--- src/rtl/stopwatch_pkg.sv ---
// -----------------------------------------------------------------------------
// stopwatch_pkg
// Shared definitions for the stopwatch capture block: the FSM state encoding
// and the default counter/result width.
// -----------------------------------------------------------------------------
package stopwatch_pkg;

  // Default counter/result width.
  localparam int unsigned SW_DEFAULT_WIDTH = 24;

  // Measurement FSM states.
  typedef enum logic [1:0] {
    IDLE = 2'd0,
    RUN  = 2'd1,
    DONE = 2'd2
  } sw_state_e;

endpackage : stopwatch_pkg

--- src/rtl/stopwatch_satinc.sv ---
// -----------------------------------------------------------------------------
// stopwatch_satinc
// Saturating incrementer: returns value+1, or holds at all-ones when the input
// is already all-ones. The saturated flag tells the caller that the increment
// had to be held.
//
// Ports:
//   i_value   : input value
//   o_value_c : saturating value+1 (combinational)
//   o_sat_c   : 1 when i_value is all-ones (combinational)
// -----------------------------------------------------------------------------
module stopwatch_satinc
  import stopwatch_pkg::*;
#(
  parameter int unsigned WIDTH = SW_DEFAULT_WIDTH
) (
  input  logic [WIDTH-1:0] i_value,
  output logic [WIDTH-1:0] o_value_c,
  output logic             o_sat_c
);

  logic w_all_ones;

  assign w_all_ones = &i_value;
  assign o_sat_c    = w_all_ones;
  assign o_value_c  = w_all_ones ? i_value : i_value + WIDTH'(1);

endmodule : stopwatch_satinc

--- src/rtl/stopwatch_capture.sv ---
// -----------------------------------------------------------------------------
// stopwatch_capture
// Cycle stopwatch. A start pulse begins a measurement, a stop pulse captures
// the number of rising edges from the start-sampling edge to the
// stop-sampling edge. The captured result is held valid until acknowledged.
// The live count saturates at all-ones and raises a sticky overflow flag.
//
// Optional feature macro: STOPWATCH_LAP_EN adds lap capture
// (input lap, outputs lap_count / lap_valid).
//
// Ports:
//   clk          : clock, all state updates on the rising edge
//   rst          : synchronous active-high reset (highest priority)
//   start        : begin a measurement (accepted in IDLE only)
//   stop         : end a measurement (accepted in RUN only)
//   clear        : synchronous abort, zeroes all state
//   result_ack   : consumer acknowledge of a valid result
//   count        : live elapsed-cycle count
//   result       : captured elapsed cycles
//   result_valid : result valid, held until result_ack
//   busy         : high while in RUN
//   overflow     : sticky, count saturated during the measurement
//   lap          : (lap build) capture a lap time while running
//   lap_count    : (lap build) captured lap time
//   lap_valid    : (lap build) one-cycle pulse when lap_count updates
// -----------------------------------------------------------------------------
module stopwatch_capture
  import stopwatch_pkg::*;
#(
  parameter int unsigned WIDTH = SW_DEFAULT_WIDTH
) (
  input  logic             clk,
  input  logic             rst,
  input  logic             start,
  input  logic             stop,
  input  logic             clear,
  input  logic             result_ack,
  output logic [WIDTH-1:0] count,
  output logic [WIDTH-1:0] result,
  output logic             result_valid,
  output logic             busy,
  output logic             overflow
`ifdef STOPWATCH_LAP_EN
  ,
  input  logic             lap,
  output logic [WIDTH-1:0] lap_count,
  output logic             lap_valid
`endif
);

  sw_state_e        r_state;
  logic [WIDTH-1:0] r_count;
  logic [WIDTH-1:0] r_result;
  logic             r_result_valid;
  logic             r_busy;
  logic             r_overflow;
`ifdef STOPWATCH_LAP_EN
  logic [WIDTH-1:0] r_lap_count;
  logic             r_lap_valid;
`endif

  logic [WIDTH-1:0] w_count_inc;
  logic             w_count_sat;

  // One incrementer feeds the count, result and lap capture paths, so a stop
  // and a lap in the same cycle always see the identical value.
  stopwatch_satinc #(
    .WIDTH (WIDTH)
  ) u_count_inc (
    .i_value   (r_count),
    .o_value_c (w_count_inc),
    .o_sat_c   (w_count_sat)
  );

  // Measurement FSM with registered outputs; rst beats clear beats the rest.
  always_ff @(posedge clk) begin
    if (rst) begin
      r_state        <= IDLE;
      r_count        <= '0;
      r_result       <= '0;
      r_result_valid <= 1'b0;
      r_busy         <= 1'b0;
      r_overflow     <= 1'b0;
`ifdef STOPWATCH_LAP_EN
      r_lap_count    <= '0;
      r_lap_valid    <= 1'b0;
`endif
    end else if (clear) begin
      r_state        <= IDLE;
      r_count        <= '0;
      r_result       <= '0;
      r_result_valid <= 1'b0;
      r_busy         <= 1'b0;
      r_overflow     <= 1'b0;
`ifdef STOPWATCH_LAP_EN
      r_lap_count    <= '0;
      r_lap_valid    <= 1'b0;
`endif
    end else begin
`ifdef STOPWATCH_LAP_EN
      // lap_valid is a single-cycle pulse.
      r_lap_valid <= 1'b0;
`endif
      case (r_state)
        IDLE: begin
          // A stop arriving with start is discarded; result is retained.
          if (start) begin
            r_state    <= RUN;
            r_busy     <= 1'b1;
            r_count    <= '0;
            r_overflow <= 1'b0;
          end
        end

        RUN: begin
          // Count advances on every edge in RUN, including the stop edge.
          r_count <= w_count_inc;
          if (w_count_sat) begin
            r_overflow <= 1'b1;
          end
`ifdef STOPWATCH_LAP_EN
          if (lap) begin
            r_lap_count <= w_count_inc;
            r_lap_valid <= 1'b1;
          end
`endif
          if (stop) begin
            r_result       <= w_count_inc;
            r_result_valid <= 1'b1;
            r_busy         <= 1'b0;
            r_state        <= DONE;
          end
        end

        DONE: begin
          // Start is ignored here, even alongside result_ack.
          if (result_ack) begin
            r_state        <= IDLE;
            r_result_valid <= 1'b0;
          end
        end

        default: begin
          r_state <= IDLE;
          r_busy  <= 1'b0;
        end
      endcase
    end
  end

  assign count        = r_count;
  assign result       = r_result;
  assign result_valid = r_result_valid;
  assign busy         = r_busy;
  assign overflow     = r_overflow;
`ifdef STOPWATCH_LAP_EN
  assign lap_count    = r_lap_count;
  assign lap_valid    = r_lap_valid;
`endif

endmodule : stopwatch_capture

--- config.mk ---
export PLATFORM = asap7
export DESIGN_NAME = stopwatch_capture
export DESIGN_NICKNAME = d
export VERILOG_FILES = /design/src/rtl/stopwatch_pkg.sv /design/src/rtl/stopwatch_satinc.sv /design/src/rtl/stopwatch_capture.sv
export SDC_FILE = /design/constraint.sdc
export NUM_CORES = 1
export LEC_CHECK = 0
export ABC_AREA = 1
export BUFFER_PORTS_ARGS = -buffer_cell BUFx2_ASAP7_75t_R
export CAP_MARGIN = 10
export CORE_MARGIN = 1
export CORE_UTILIZATION = 27
export CORNER = TC
export DETAILED_ROUTE_END_ITERATION = 8
export PLACE_DENSITY_LB_ADDON = 0.05
export SLEW_MARGIN = 15
export SYNTH_ARGS = -nofsm -noshare
export SYNTH_HDL_FRONTEND = slang
export SYNTH_HIERARCHICAL = 1
export SYNTH_MINIMUM_KEEP_SIZE = 0
export SYNTH_SLANG_ARGS = --single-unit
--- constraint.sdc ---
# times in ps, capacitances in fF
create_clock -name clk -period 370 [get_ports clk]
set_input_delay 55.5 -clock clk [delete_from_list [all_inputs] [get_ports clk]]
set_output_delay 55.5 -clock clk [all_outputs]
set_load 3 [all_outputs]
--- asap7_excerpts/config.mk ---
# Excerpt of asap7/config.mk
# The design's config.mk overrides what is set with ?=.
export DONT_USE_CELLS          = *x1p*_ASAP7* *xp*_ASAP7*
export DONT_USE_CELLS          += SDF* ICG*
export MIN_ROUTING_LAYER       ?= M2
export MIN_CLK_ROUTING_LAYER   ?= M4
export MAX_ROUTING_LAYER       ?= M7
--- asap7_excerpts/tech.lef ---
# Excerpt of asap7/lef/asap7_tech_1x_201209.lef
LAYER M1
  TYPE ROUTING ;
  DIRECTION VERTICAL ;
  PITCH 0.036 ;
  WIDTH 0.018 ;
END M1
LAYER M2
  TYPE ROUTING ;
  DIRECTION HORIZONTAL ;
  WIDTH 0.018 ;
  PITCH 0.045 0.036 ;
END M2
LAYER M3
  TYPE ROUTING ;
  DIRECTION VERTICAL ;
  PITCH 0.036 ;
  WIDTH 0.018 ;
END M3
LAYER M4
  TYPE ROUTING ;
  DIRECTION HORIZONTAL ;
  PITCH 0.048 ;
  WIDTH 0.024 ;
END M4
LAYER M5
  TYPE ROUTING ;
  DIRECTION VERTICAL ;
  PITCH 0.048 ;
  WIDTH 0.024 ;
END M5
LAYER M6
  TYPE ROUTING ;
  DIRECTION HORIZONTAL ;
  PITCH 0.064 ;
  WIDTH 0.032 ;
END M6
LAYER M7
  TYPE ROUTING ;
  DIRECTION VERTICAL ;
  PITCH 0.064 ;
  WIDTH 0.032 ;
  TYPE ROUTING ;
  DIRECTION VERTICAL ;
END M7
# Excerpt of asap7/lef/asap7sc7p5t_28_R_1x_220121a.lef
SITE asap7sc7p5t
  CLASS CORE ;
  SIZE 0.054 BY 0.270 ;
END asap7sc7p5t
--- asap7_excerpts/setRC.tcl ---
# Excerpt of asap7/setRC.tcl
# kohm/um and fF/um, for estimates until the routed wires are extracted.
set_layer_rc -layer M2 -resistance 4.62311E-02 -capacitance 1.84542E-01
set_layer_rc -layer M3 -resistance 3.63251E-02 -capacitance 1.53955E-01
set_layer_rc -layer M4 -resistance 2.03083E-02 -capacitance 1.89434E-01
set_layer_rc -layer M5 -resistance 1.93005E-02 -capacitance 1.71593E-01
set_layer_rc -layer M6 -resistance 1.18619E-02 -capacitance 1.76146E-01
set_layer_rc -layer M7 -resistance 1.25311E-02 -capacitance 1.47030E-01
set_wire_rc -signal -resistance 3.23151E-02 -capacitance 1.73323E-01
set_wire_rc -clock -resistance 5.13971E-02 -capacitance 1.44549E-01
--- asap7_excerpts/cells.lib ---
/* Parts of the Liberty data used for synthesis and timing (excerpt, values as in the source). It
   holds, for a selection of cell families, the type with the most total area after synthesis of run
   1. It also covers part of the worst setup path after layout of run 1. Delay tables are given for
   some arcs of that path, cut to the rows and columns near its slews and loads. Units and nominal
   conditions, the same in each file, are given once. Everything else is left out. */
/* asap7/lib/NLDM/asap7sc7p5t_OA_RVT_TT_nldm_211120.lib.gz */
library (asap7sc7p5t_OA_RVT_TT_nldm_211120) {
  delay_model : table_lookup;
  capacitive_load_unit (1,ff);
  leakage_power_unit : "1pW";
  time_unit : "1ps";
  voltage_unit : "1V";
  nom_temperature : 25;
  nom_voltage : 0.7;
  operating_conditions (PVT_0P7V_25C) {
    process : 1;
    temperature : 25;
    voltage : 0.7;
  }
  cell (OAI21x1_ASAP7_75t_R) {
    area : 0.11664;
    leakage_power () {
      value : 140.085;
    }
    pin (Y) {
      direction : output;
      function : "(!A1 * !A2) + (!B)";
    }
    pin (A1) {
      direction : input;
      capacitance : 1.1124;
    }
    pin (A2) {
      direction : input;
      capacitance : 0.952497;
    }
    pin (B) {
      direction : input;
      capacitance : 1.25069;
    }
  }
}
/* asap7/lib/NLDM/asap7sc7p5t_SEQ_RVT_TT_nldm_220123.lib */
library (asap7sc7p5t_SEQ_RVT_TT_nldm_220123) {
  lu_table_template (delay_template_7x7) {
    variable_1 : input_net_transition;
    variable_2 : total_output_net_capacitance;
  }
  cell (DFFHQNx1_ASAP7_75t_R) {
    area : 0.2916;
    leakage_power () {
      value : 229.737;
    }
    pin (QN) {
      direction : output;
      function : "IQN";
      timing () {
        related_pin : "CLK";
        timing_sense : non_unate;
        timing_type : rising_edge;
        cell_fall (delay_template_7x7) {
          index_1 ("20, 40, 80");
          index_2 ("0.72, 1.44");
          values ( \
            "50.4067, 55.6394", \
            "56.0443, 61.2689", \
            "63.7522, 69.0054" \
          );
        }
      }
    }
    pin (CLK) {
      direction : input;
      capacitance : 0.474736;
    }
    pin (D) {
      direction : input;
      capacitance : 0.558822;
    }
    ff (IQN,IQNN) {
      clocked_on : "CLK";
      next_state : "!D";
    }
  }
}
/* asap7/lib/NLDM/asap7sc7p5t_SIMPLE_RVT_TT_nldm_211120.lib.gz */
library (asap7sc7p5t_SIMPLE_RVT_TT_nldm_211120) {
  lu_table_template (delay_template_7x7_x1) {
    variable_1 : input_net_transition;
    variable_2 : total_output_net_capacitance;
  }
  cell (AND4x2_ASAP7_75t_R) {
    area : 0.11664;
    pin (Y) {
      direction : output;
      function : "(A * B * C * D)";
      timing () {
        related_pin : "A";
        timing_sense : positive_unate;
        timing_type : combinational;
        cell_rise (delay_template_7x7_x1) {
          index_1 ("20, 40");
          index_2 ("1.44, 2.88");
          values ( \
            "36.3414, 41.0881", \
            "42.2259, 46.9299" \
          );
        }
      }
    }
    pin (A) {
      direction : input;
      capacitance : 0.594102;
    }
    pin (B) {
      direction : input;
      capacitance : 0.551155;
    }
    pin (C) {
      direction : input;
      capacitance : 0.548683;
    }
    pin (D) {
      direction : input;
      capacitance : 0.565816;
    }
  }
  cell (NAND2x1_ASAP7_75t_R) {
    area : 0.08748;
    leakage_power () {
      value : 91.2355;
    }
    pin (Y) {
      direction : output;
      function : "(!A) + (!B)";
      timing () {
        related_pin : "B";
        timing_sense : negative_unate;
        timing_type : combinational;
        cell_rise (delay_template_7x7_x1) {
          index_1 ("80, 160, 320");
          index_2 ("1.44, 2.88");
          values ( \
            "30.6965, 40.686", \
            "42.2914, 56.0224", \
            "58.9688, 78.0247" \
          );
        }
      }
    }
    pin (A) {
      direction : input;
      capacitance : 0.990183;
    }
    pin (B) {
      direction : input;
      capacitance : 0.990331;
    }
  }
  cell (NOR2x1_ASAP7_75t_R) {
    area : 0.08748;
    leakage_power () {
      value : 82.0628;
    }
    pin (Y) {
      direction : output;
      function : "(!A * !B)";
    }
    pin (A) {
      direction : input;
      capacitance : 1.00136;
    }
    pin (B) {
      direction : input;
      capacitance : 1.01718;
    }
  }
  cell (NOR2x2_ASAP7_75t_R) {
    area : 0.1458;
    pin (Y) {
      direction : output;
      function : "(!A * !B)";
      timing () {
        related_pin : "A";
        timing_sense : negative_unate;
        timing_type : combinational;
        cell_rise (delay_template_7x7_x1) {
          index_1 ("10, 20, 40, 80");
          index_2 ("5.76, 11.52, 23.04");
          values ( \
            "19.5567, 30.8409, 53.3391", \
            "22.3175, 33.6461, 56.1678", \
            "27.1956, 38.9716, 61.5099", \
            "34.2541, 48.2989, 72.3096" \
          );
        }
      }
    }
    pin (A) {
      direction : input;
      capacitance : 1.93079;
    }
    pin (B) {
      direction : input;
      capacitance : 2.05083;
    }
  }
}
Yosys cells after proc, flatten, opt, wreduce, memory -nomap -nowiden
Index checks and enable logic that the tools add are counted.
- $add $sub $neg: 1
- equality and inequality tests: 6
- mux-type cells: 16
- bitwise logic cells: 1
- reduce and logical (&&, ||, !) cells: 11
- operators by type and width (kind ; count):
    2-to-1 mux 24 bit ; 2
    case mux 24 bit (2 select lines) ; 1
    adder 24 x 1 -> 24 bit, second input constant ; 1
    AND reduction 24 bit ; 1
    AND reduction 3 bit ; 4
    2-to-1 mux 1 bit ; 6
    2-to-1 mux 2 bit ; 3
    != test 2 bit, second input constant ; 3
    case mux 2 bit (3 select lines) ; 1
    case mux 1 bit (2 select lines) ; 2
    AND reduction 2 bit ; 2
    nonzero test 2 bit ; 2
    case mux 1 bit (3 select lines) ; 1
    == test 2 x 1 -> 1 bit, second input constant ; 1
    == test 2 bit, second input constant ; 1
    zero test 2 bit ; 1
    != test 2 x 1 -> 1 bit, second input constant ; 1
    OR reduction 2 bit ; 1
    inverter 1 bit ; 1
- register bits: 53
- logic and storage cells: 41

Depth between registers and ports, before layout
Gate-level depths: netlist of run 1.
- word-level depth: 3
- mapped depth: 11

Cells and area by module
Netlist of run 1, hierarchy kept.
- by module, submodules not included (module ; instances ; cells an instance ; area each (um2) ; sequential area each (um2)):
    stopwatch_capture ; 1 ; 286 ; 35.619 ; 15.455
    stopwatch_satinc ; 1 ; 146 ; 14.405 ; 0.000

Least setup slack after synthesis of run 1
No wires, ideal clock.
- path kind: reg2reg
- start point: register r_count[0] (netlist: count[0])
- end point: register r_result[22] (netlist: result[22])
- library setup time: 20.5 ps
- arrival: 275.1 ps
- required time: 349.5 ps
- setup slack: 74.4 ps
- cell stages (with the launch flop): 10
- path buffers: 1
- clock period less this slack: 295.6 ps
- path through: DFFHQNx1 -> INVx1 -> NAND2x2 -> NOR2x2 -> AND4x2 -> NAND2x2 -> BUFx12f -> OAI21x1 -> OAI21x1 -> NOR2x2
- cells in the longest elaborated chain, start to end: 2
- RTL lines (item ; line ; RTL):
    from (decl) ; stopwatch_capture.sv:52 ; logic [WIDTH-1:0] r_count;
    from (signal assigned) ; stopwatch_capture.sv:117 ; r_count <= w_count_inc;
    adder 24 x 1 -> 24 bit or AND reduction 24 bit (tied branches) ; stopwatch_satinc.sv:26, stopwatch_satinc.sv:24 ;
    2-to-1 mux 24 bit (*) ; stopwatch_satinc.sv:26 ; assign o_value_c = w_all_ones ? i_value : i_value + WIDTH'(1);
    net w_count_inc[22] ; stopwatch_capture.sv:62 ; logic [WIDTH-1:0] w_count_inc;
    to (signal assigned) ; stopwatch_capture.sv:128 ; r_result <= w_count_inc;
    to (decl) ; stopwatch_capture.sv:53 ; logic [WIDTH-1:0] r_result;
Mark *: on every way through the listed nets, which the timed path passes. The rest lies on a longest branch.
A chain may end at the register's enable or synchronous reset.

Final worst setup path of run 1
- start point: register r_count[0] (netlist: count[0])
- end point: register r_count[15] (netlist: count[15])
- cells in the longest elaborated chain, start to end: 3
- RTL lines (item ; line ; RTL):
    adder 24 x 1 -> 24 bit or AND reduction 24 bit (tied branches) ; stopwatch_satinc.sv:26, stopwatch_satinc.sv:24 ;
    2-to-1 mux 24 bit (*) ; stopwatch_satinc.sv:26 ;
    net w_count_inc[15] ; stopwatch_capture.sv:62 ;
    case mux 24 bit (2 select lines) (*) ; stopwatch_capture.sv:104 ; case (r_state)
Marked as above.

Cells and area after synthesis of run 1, for the excerpt's cell types
- instances and area (cell ; count ; area of all instances (um2)):
    DFFHQNx1 ; 53 ; 15.455
    NAND2x1 ; 84 ; 7.348
    NOR2x1 ; 78 ; 6.823
    OAI21x1 ; 43 ; 5.016
    NOR2x2 ; 8 ; 1.166
    AND4x2 ; 1 ; 0.117
    types not in the excerpt (20) ; 165 ; 14.099
    all cells ; 432 ; 50.024

Worst setup path after layout of run 1, arc by arc
Extracted parasitics: loads include the wires, and delays are computed at the effective capacitance, not at the whole load.
- path kind: reg2reg
- launch clock arrival: 60.7 ps
- arcs (cell ; arc ; transitions ; input wire delay (ps) ; slew at the input (ps) ; fanout ; output load (fF) ; arc delay (ps)):
    DFFHQNx1 ; CLK -> QN ; rise -> fall ; 0.0 ; 31.3 ; 1 ; 0.63 ; 53.0
    INVx1 ; A -> Y ; fall -> rise ; 0.0 ; 17.6 ; 5 ; 6.57 ; 34.2
    NAND2x2 ; B -> Y ; rise -> fall ; 1.1 ; 62.9 ; 4 ; 5.59 ; 26.4
    NOR2x2 ; A -> Y ; fall -> rise ; 0.8 ; 33.4 ; 5 ; 6.49 ; 26.8
    AND4x2 ; A -> Y ; rise -> rise ; 0.7 ; 35.9 ; 1 ; 2.10 ; 43.1
    NAND2x2 ; B -> Y ; rise -> fall ; 0.2 ; 20.0 ; 19 ; 26.38 ; 45.0
    NAND2x1 ; B -> Y ; fall -> rise ; 4.7 ; 93.0 ; 2 ; 2.69 ; 41.7
    NAND2x1 ; A -> Y ; rise -> fall ; 0.1 ; 47.3 ; 1 ; 1.31 ; 16.4
    AOI21x1 ; A1 -> Y ; fall -> rise ; 0.1 ; 29.0 ; 1 ; 0.67 ; 14.3
- arrival: 369.4 ps
- required time: 415.8 ps
- setup slack: 46.3 ps

==> results by group, run 1 <==
Clock network
  • Setup bufs post-CTS: 0
  • CTS tree: done
  • Post-CTS resize count: 0
  • Num Clock Sinks: 53
  • Inserted Clock Buffers: 5
  • Hold Buf Count CTS: 0
  • Clk root buf: BUFx4
  • Clock buffer depth: 2
  • Worst-Skew Late Latency: 61 ps
  • H-tree levels: 2
  • Clk pin slew, worst setup/hold paths: 32 ps

Logic synthesis
  • Synthesized cell area: 50.0 um2
  • Synth top area share: 30.9%
  • Synth top cells by count: 84 x NAND2x1, 78 x NOR2x1, 70 x INVx1
  • Synth Warn #: 33
  • Mapped Cells: 432
  • Post-synth cell types: 26
  • Top FF cell, synth: DFFHQNx1
  • Synth Net Count: 438
  • Asr flop ratio synth: 0%
  • Synth top area cells: DFFHQNx1 31%, NAND2x1 15%, NOR2x1 14%
  • Register area share after synthesis: 30.9%
  • Syn_area_per_cell: 0.116 um2
  • Leading area contributor after synthesis: DFFHQNx1
  • #FFs+latches synth: 53
  • Count leader, synth: NAND2x1

Global route
  • Routing usage on M3: 10.7%
  • Total global-route track usage: 5.65%
  • Grt ovf: 0
  • GR peak layer: M2
  • M4 Usage GRT: 2.08%
  • Pin count of the biggest net entering global routing: 28
  • Vias in the first global route: 3287
  • First-pass GRT wire length: 1.73 mm
  • Global routing usage on M2: 13.3%

Power and ir drop
  • Pwr Density: 5300 nW/um2
  • Internal power: 0.000224 W
  • Clock network power share: 33.8%
  • Seq pwr share: 56.6%
  • Gate power share: 9.6%
  • Switching Fraction: 25.9%
  • Net Sw Power: 0.0000783 W
  • Worst vdd ir: 1.56 mV
  • Static Leak: 50.0 nW

Route
  • Drt first pass iters: 3
  • DR iter-0 viols: 33
  • Antenna Nets Post-Route: 0
  • Total number of vias: 3372
  • Drt drc: 0
  • Wire length after detailed routing: 1.09 mm
  • Wire per inst: 1.85 um
  • Via density: 5.72

Setup path
  • CP cell instances: INVx1 -> NAND2x2 -> NOR2x2 -> AND4x2 -> NAND2x2 -> NAND2x1 -> NAND2x1 -> AOI21x1
  • Critical path's slowest cell: DFFHQNx1
  • Startpoint types: flip-flop
  • Req. time, crit path: 416 ps
  • WS Path Type: flip-flop to flip-flop
  • CP Capture Type: flip-flop
  • CP bufs+invs: 1
  • Crit path DAT: 369 ps
  • Critical Path Max Stage Delay: 53 ps
  • Crit path max fanout: 19
  • Top Family by Delay on Critical Path: simple AND/OR/NAND/NOR gates

Worst hold path
  • Min-Delay Path Class: primary input to flip-flop

Timing
  • Max transition margin: 43.5%
  • # setup viols final: 0
  • Final TNS setup: 0 ps
  • Fin crit period: 324 ps
  • Final worst-path cycle share: 87.5%
  • Max Fclk: 3.09 GHz
  • Unrepaired setup endpoints after global routing: no
  • Final hold violation count: 0
  • Slew of the pin with the lowest slew margin: 181 ps
  • Slew Limit Fails: 0
  • Skew final: 4.79 ps

Placed design
  • HPWL after DPL: 816 um
  • DP Area: 56.1 um2
  • I/O Buffers: 56
  • GP Congestion: 0.533

Layout
  • P&R area growth vs syn: 14.1%
  • Post-route cell area: 57.1 um2
  • Antenna cell count: 0
  • Fraction of layout cells with a size suffix above 1: 22.2%
  • Final net count: 495

Floorplan
  • Die Height: 15.6 um
  • Starting Density: 27.3%
  • Die width: 15.6 um
  • Number of I/O pins: 57
  • Num rows: 50
  • Die footprint: 244 um2
  • Core ar.: 183 um2

Run status
  • Status: complete, no violations

Run
  • Max Cap Viol: 0
final timing paths:
path | start | end | slack [ps] | depth (start not counted)
setup / recovery | count[0] | count[15] | 46 | 8
hold / removal | result_ack | result_valid | 20 | 3
setup reg to reg | count[0] | count[15] | 46 | 8
hold reg to reg | busy | busy | 64 | 3
layout make-up:
class                      instances  area (um2)
clock buffer                       8       0.948
fill                             951         126
inverter                          73        3.27
multi-input combinational        290        29.5
sequential                        53        15.5
tap                              100        2.92
timing repair buffer              66        4.96
sequential cells by signal, indices dropped and copies added (netlist names):
name	count
count	24
overflow	1
result	24
r_state	2
busy	1
result_valid	1
layout by cell type, fill, tap and decap left out:
cell type,count
NAND3x1,1
AND4x1,3
NAND2x2,9
BUFx4f,2
BUFx4,5
BUFx10,1
XNOR2x1,1
DFFHQNx1,53
NOR3x1,3
AO21x1,4
AND4x2,1
NOR2x2,8
AND2x2,6
OAI21x1,43
AOI21x1,36
INVx1,70
XNOR2x2,4
AND2x6,1
AND3x1,5
NOR2x1,78
BUFx2,56
INVx4,1
OA21x2,3
BUFx3,10
NAND2x1,84
INVx2,2
cell families (layout without fill, tap and decap cells):
kind of cell,count (synthesis),count (layout),synth area share (%)
AOI/OAI and AO/OA,86,86,19.7
xor gates and xnor gates,5,5,1.63
buffers and inverters,89,147,10.1
DFF,53,53,30.9
and+or+nand+nor,199,199,37.7
power by group through the flow:
stage          clock (W)  sequential, W  combinational [W]
2_1_floorplan          0       0.000179          0.0000245
3_5_place_dp           0       0.000179          0.0000293
6_report        0.000102       0.000171          0.0000289
5_1_grt         0.000112       0.000171          0.0000306
3_3_place_gp           0       0.000179          0.0000295
4_1_cts         0.000107       0.000171          0.0000294
per-stage QoR:
| stage | util (%) | std cells | power (W) | setup WS (ps) | hold WS [ps] |
|---|---|---|---|---|---|
| finish | 31.2 | 590 | 0.000302 | 46.3 | 19.7 |
| global route | 31.2 | 590 | 0.000314 | 29.2 | 16.7 |
| CTS | 31.2 | 590 | 0.000307 | 47.1 | 18.3 |
| detailed placement | 30.7 | 582 | 0.000208 | 48.6 | 64.5 |
| global placement | 30.7 | 582 | 0.000208 | 48.5 | 64.5 |
| floorplan | - | 432 | 0.000203 | 74.4 | 64.3 |
worst reg2reg max path, stage by stage (launching register included):
cell	delay (ps)
DFFHQNx1	53
INVx1	34
NAND2x2	27
NOR2x2	28
AND4x2	44
NAND2x2	45
NAND2x1	46
NAND2x1	17
AOI21x1	14
metal layers:
layer	wire length, um	share of wire [%]	vias to the layer above
M2	493	45	1811
M5	31	2.8	0
M7	0	0	-
M6	0	0	0
M3	507	47	107
M4	57	5.2	33
M1	-	-	1421
(Power assumes the default switching activity.)
==> run 2: changes to the inputs <==
Settings changed: PLACE_DENSITY set to 0.5, PLACE_DENSITY_LB_ADDON 0.05 to not set, TNS_END_PERCENT set to 1.
==> run 2 against run 1 <==
  * Worst setup slack gained 5.9 ps
  * Critical path depth is the same
  * Cell area shrank 0.36%
  * Largest power group unchanged
  * Clock-buffer cell count shrank 2
==> results by group, run 2 (same netlist as run 1, synthesis figures left out) <==
Clock network
  • Post-CTS resize count: 0 (unchanged)
  • Inserted Clock Buffers: 5 (unchanged)
  • Hold Buf Count CTS: 0 (unchanged)
  • Clk root buf: BUFx4 (unchanged)
  • Num Clock Sinks: 53 (unchanged)
  • Worst-Skew Late Latency: 62 ps (was 61 ps)
  • CTS tree: done (unchanged)
  • Clk pin slew, worst setup/hold paths: 32 ps (about the same)
  • Clock buffer depth: 2 (unchanged)
  • Setup bufs post-CTS: 0 (unchanged)
  • H-tree levels: 2 (unchanged)

Layout
  • Leading cell types in the layout, fill and taps excluded: 84 x NAND2x1, 78 x NOR2x1, 70 x INVx1 (unchanged)
  • Fraction of layout cells with a size suffix above 1: 21.9% (was 22.2%)
  • Final net count: 493 (was 495)
  • Non-Filler Instances: 588 (was 590)
  • P&R area growth vs syn: 13.7% (was 14.1%)
  • Leading cell type in the layout, fill and taps excluded: NAND2x1 (unchanged)
  • Antenna cell count: 0 (unchanged)

Power and ir drop
  • Static Leak: 49.5 nW (was 50.0 nW)
  • Pwr Density: 5290 nW/um2 (was 5300 nW/um2)
  • Worst vdd ir: 1.65 mV (was 1.56 mV)

Timing
  • # setup viols final: 0 (unchanged)
  • Skew final: 5.21 ps (was 4.79 ps)
  • Slew Limit Fails: 0 (unchanged)
  • Slew of the pin with the lowest slew margin: 146 ps (was 181 ps)
  • Final hold violation count: 0 (unchanged)
  • Final worst-path cycle share: 85.9% (was 87.5%)
  • Fin crit period: 318 ps (was 324 ps)
  • Final TNS setup: 0 ps (unchanged)
  • Max transition margin: 54.3% (was 43.5%)
  • Setup ws final: 52.2 ps (was 46.3 ps)
  • Max Fclk: 3.15 GHz (was 3.09 GHz)
  • Unrepaired setup endpoints after global routing: no (unchanged)

Placed design
  • Total placed cells including tap cells: 580 (was 582)
  • HPWL after DPL: 786 um (was 816 um)
  • I/O Buffers: 56 (unchanged)
  • DP Worst Slack: 50.9 ps (was 48.6 ps)
  • GP Congestion: 0.535 (was 0.533)

Floorplan
  • Num rows: 50 (unchanged)
  • Starting Density: 27.3% (unchanged)
  • Number of I/O pins: 57 (unchanged)
  • Core ar.: 183 um2 (unchanged)
  • Die Height: 15.6 um (unchanged)
  • Die footprint: 244 um2 (unchanged)
  • Die width: 15.6 um (unchanged)

Global route
  • Vias in the first global route: 3245 (was 3287)
  • First-pass GRT wire length: 1.65 mm (was 1.73 mm)
  • Grt ovf: 0 (unchanged)
  • Total global-route track usage: 5.32% (was 5.65%)
  • Pin count of the biggest net entering global routing: 26 (was 28)

Route
  • DR iter-0 viols: 30 (was 33)
  • Via density: 5.62 (was 5.72)
  • Antenna Nets Post-Route: 0 (unchanged)
  • Wire length after detailed routing: 1.02 mm (was 1.09 mm)
  • WL M3: 459 um (was 507 um)
  • Drt drc: 0 (unchanged)
  • M2 wire length: 471 um (was 493 um)
  • Total number of vias: 3304 (was 3372)
  • M4 wire length: 64 um (was 57 um)
  • Wire per inst: 1.73 um (was 1.85 um)
  • Drt first pass iters: 2 (was 3)
  • Max layer used: M5 (unchanged)

Worst hold path
  • Min-Delay Path Class: primary input to flip-flop (unchanged)
  • Worst hold start: result_ack (unchanged)
  • Hold Path Depth: 3 (unchanged)

Setup path
  • WS Path Type: flip-flop to flip-flop (unchanged)
  • Crit path max fanout: 19 (unchanged)
  • Startpoint types: flip-flop (unchanged)
  • Number of cells on the worst reg-to-reg path: 8 (unchanged)
  • Setup crit start: count[0] (unchanged)
  • CP Capture Type: flip-flop (unchanged)
  • Reg2reg start: count[0] (unchanged)
  • Crit path DAT: 366 ps (was 369 ps)
  • Req. time, crit path: 419 ps (was 416 ps)

Run status
  • Status: complete, no violations (unchanged)

Run
  • Max Cap Viol: 0 (unchanged)
[run 2: layout make-up]
| cell class | count | area (um2) |
|---|---|---|
| repair buffers | 64 | 4.78 |
| clock inverters | 2 | 0.204 |
| inverters | 73 | 3.27 |
| clock buffers | 6 | 0.714 |
| fillers | 911 | 126 |
| multi-input cells | 290 | 29.5 |
| flip-flops and latches | 53 | 15.5 |
| well taps | 100 | 2.92 |
[run 2: worst max-delay path: stages (launching register included)]
cell	delay [ps]
DFFHQNx1	53
INVx1	34
NAND2x2	26
NOR2x2	26
AND4x2	43
NAND2x2	47
NAND2x1	41
NAND2x1	16
AOI21x1	14
[run 2: per-layer routing]
metal  up-vias  GRT usage, %
M7           -             0
M6           0             0
M3         103          10.1
M2        1753          12.8
M5           0          1.22
M4          30          1.90
M1        1418             -
[run 2: through the flow]
step | total power, W | utilization (%) | hold slack (ps) | cell area [um2]
after floorplan | 0.000203 | - | 64.3 | 50.0
after global placement | 0.000208 | 30.6 | 63.6 | 56.0
after detailed placement | 0.000208 | 30.6 | 64.9 | 56.0
after CTS | 0.000303 | 31.1 | 16.4 | 56.9
after global routing | 0.000310 | 31.1 | 15.7 | 56.9
final | 0.000301 | 31.1 | 18.5 | 56.9
[run 2: worst paths after layout]
kind / endpoint / slack (ps)
min reg2reg: busy / 64
max reg2reg: count[14] / 52
min: result_valid / 18
max: count[14] / 52
[run 2: power by group]
group / internal (W) / switching [W]
Clock: 0.0000396 / 0.0000610
Combinational: 0.00000797 / 0.0000210
Sequential: 0.000170 / 0.000000817
==> run 3: changes to the inputs <==
Settings changed: ABC_AREA 1 to not set.
==> run 3 against run 2 <==
  * Cell area decreased by 19%
  * Non-clock buffer count fell by 3
  * Via count fell by 9.4%
  * Highest routed layer unchanged
  * Hold slack got worse by 2.2 ps
  * Fmax down 7.5%
==> results by group, run 3 <==
Route
  • Wire per inst: 2.09 um (was 1.73 um)
  • Drt drc: 0 (unchanged)
  • Antenna Nets Post-Route: 0 (unchanged)
  • Via density: 6.74 (was 5.62)
  • Total number of vias: 2994 (was 3304)
  • Wire length after detailed routing: 926 um (was 1.02 mm)
  • DR iter-0 viols: 104 (was 30)
  • Drt first pass iters: 3 (was 2)

Logic synthesis
  • Syn_area_per_cell: 0.132 um2 (was 0.116 um2)
  • Mapped Cells: 308 (was 432)
  • Synth top area cells: DFFHQNx1 38%, AO32x1 7.5%, OA211x2 6.9% (was DFFHQNx1 31%, NAND2x1 15%, NOR2x1 14%)
  • Top FF cell, synth: DFFHQNx1 (unchanged)
  • Synth Net Count: 314 (was 438)
  • Count leader, synth: INVx1 (was NAND2x1)
  • Register area share after synthesis: 38.0% (was 30.9%)
  • Synth top cells by count: 57 x INVx1, 53 x DFFHQNx1, 26 x AO32x1 (was 84 x NAND2x1, 78 x NOR2x1, 70 x INVx1)
  • Post-synth cell types: 37 (was 26)
  • Asr flop ratio synth: 0% (unchanged)
  • #FFs+latches synth: 53 (unchanged)
  • Synthesized cell area: 40.6 um2 (was 50.0 um2)
  • Synth top area share: 38.0% (was 30.9%)
  • Synth Warn #: 33 (unchanged)
  • Leading area contributor after synthesis: DFFHQNx1 (unchanged)

Timing
  • Final TNS setup: 0 ps (unchanged)
  • Setup ws final: 26.3 ps (was 52.2 ps)
  • # setup viols final: 0 (unchanged)
  • Final worst-path cycle share: 92.9% (was 85.9%)
  • Unrepaired setup endpoints after global routing: no (unchanged)
  • Slew Limit Fails: 0 (unchanged)
  • Max transition margin: 46.4% (was 54.3%)
  • Max Fclk: 2.91 GHz (was 3.15 GHz)
  • Skew final: 3.89 ps (was 5.21 ps)
  • Final hold violation count: 0 (unchanged)
  • Slew of the pin with the lowest slew margin: 172 ps (was 146 ps)
  • Fin crit period: 344 ps (was 318 ps)
  • Fin Hold WS: 16.2 ps (was 18.5 ps)

Layout
  • P&R area growth vs syn: 12.7% (was 13.7%)
  • Fill cells: 689 (was 911)
  • Fraction of layout cells with a size suffix above 1: 37.6% (was 21.9%)
  • Storage cell area: 15.5 um2 (unchanged)
  • Area of the multi-input gates: 19.6 um2 (was 29.5 um2)
  • Leading cell types in the layout, fill and taps excluded: 57 x INVx1, 57 x BUFx2, 53 x DFFHQNx1 (was 84 x NAND2x1, 78 x NOR2x1, 70 x INVx1)
  • Non-Filler Instances: 444 (was 588)
  • Post-route cell area: 45.8 um2 (was 56.9 um2)
  • Antenna cell count: 0 (unchanged)
  • Final net count: 360 (was 493)

Placed design
  • GP Congestion: 0.520 (was 0.535)
  • Total placed cells including tap cells: 437 (was 580)
  • DP Worst Slack: 31.8 ps (was 50.9 ps)
  • HPWL after DPL: 643 um (was 786 um)
  • DP Area: 45.1 um2 (was 56.0 um2)
  • I/O Buffers: 56 (unchanged)

Clock network
  • Hold Buf Count CTS: 0 (unchanged)
  • Num Clock Sinks: 53 (unchanged)
  • H-tree levels: 2 (unchanged)
  • Post-CTS resize count: 0 (unchanged)
  • Clk root buf: BUFx4 (unchanged)
  • Setup bufs post-CTS: 0 (unchanged)
  • Clk pin slew, worst setup/hold paths: 28 ps (was 32 ps)
  • Worst-Skew Late Latency: 59 ps (was 62 ps)
  • Clock buffer depth: 2 (unchanged)
  • Inserted Clock Buffers: 5 (unchanged)
  • CTS tree: done (unchanged)

Power and ir drop
  • Switching Fraction: 23.8% (was 27.5%)
  • Pwr Density: 6010 nW/um2 (was 5290 nW/um2)
  • Worst vdd ir: 1.59 mV (was 1.65 mV)
  • Seq pwr share: 62.3% (was 56.9%)
  • Net Sw Power: 0.0000654 W (was 0.0000828 W)
  • Gate power share: 7.4% (was 9.6%)
  • Static Leak: 44.5 nW (was 49.5 nW)
  • Internal power: 0.000210 W (was 0.000218 W)
  • Clock network power share: 30.3% (was 33.4%)

Floorplan
  • Starting Density: 27.4% (was 27.3%)
  • Num rows: 45 (was 50)
  • Core ar.: 148 um2 (was 183 um2)
  • Number of I/O pins: 57 (unchanged)
  • Die Height: 14.3 um (was 15.6 um)
  • Die width: 14.3 um (was 15.6 um)
  • Die footprint: 203 um2 (was 244 um2)

Global route
  • Routing usage on M3: 10.2% (was 10.1%)
  • GR peak layer: M2 (unchanged)
  • First-pass GRT wire length: 1.47 mm (was 1.65 mm)
  • Total global-route track usage: 5.54% (was 5.32%)
  • Pin count of the biggest net entering global routing: 34 (was 26)
  • Grt ovf: 0 (unchanged)
  • M4 Usage GRT: 2.33% (was 1.90%)
  • Global routing usage on M2: 13.4% (was 12.8%)
  • Vias in the first global route: 2714 (was 3245)

Setup path
  • Req. time, crit path: 429 ps (was 419 ps)
  • CP Capture Type: flip-flop (unchanged)
  • Crit path max fanout: 14 (was 19)
  • WS Path Type: flip-flop to flip-flop (unchanged)
  • Startpoint types: flip-flop (unchanged)
  • Crit path DAT: 403 ps (was 366 ps)

Worst hold path
  • Min-Delay Path Class: primary input to flip-flop (unchanged)

Run
  • Max Cap Viol: 0 (unchanged)

Run status
  • Status: complete, no violations (unchanged)
-- run 3: logic make-up after synthesis --
family / share of synthesized area (%)
xor+xnor: 4.74
flops: 38.0
simple gates: 22.5
compound gates: 21.0
buf+inv: 13.7
-- run 3: final timing paths --
check / from / endpoint / slack, ps / cells after the start
worst max-delay path: count[4] / result[2] / 26 / 8
worst max register to register: count[4] / result[2] / 26 / 8
worst min register to register: overflow / overflow / 67 / 2
worst min-delay path: stop / r_state[0] / 16 / 2
-- run 3: layout make-up --
| cell class | count | share of cell area (%) |
|---|---|---|
| repair buffers | 61 | 9.87 |
| flip-flops and latches | 53 | 33.7 |
| inverters | 61 | 6.34 |
| multi-input cells | 172 | 42.8 |
| clock buffers | 7 | 1.53 |
| well taps | 90 | 5.73 |
-- run 3: power groups by stage --
stage          clock network (W)  registers (W)  logic (W)
6_report               0.0000835       0.000171  0.0000203
3_3_place_gp                   0       0.000179  0.0000202
2_1_floorplan                  0       0.000179  0.0000187
4_1_cts                0.0000862       0.000171  0.0000205
5_1_grt                0.0000912       0.000171  0.0000215
3_5_place_dp                   0       0.000179  0.0000204
-- run 3: metrics by stage --
| stage | util, % | total power [W] |
|---|---|---|
| 4_1_cts | 30.9 | 0.000278 |
| 2_1_floorplan | - | 0.000197 |
| 3_3_place_gp | 30.4 | 0.000199 |
| 5_1_grt | 30.9 | 0.000284 |
| 3_5_place_dp | 30.4 | 0.000199 |
| 6_report | 30.9 | 0.000275 |
-- run 3: routing by layer --
layer	part of all wire [%]	wire, um	up-vias
M7	0	0	-
M4	7.0	65	32
M1	-	-	1191
M5	1.9	18	0
M6	0	0	0
M2	44	412	1648
M3	46	429	123
-- run 3: critical path, stage by stage, from the launching register on --
cell and delay (ps):
DFFHQNx1 53, INVx1 23, AND3x1 46, AND3x4 43, NAND3x2 22, BUFx3 42
OAI21x1 22, OR4x2 45, OA211x2 36
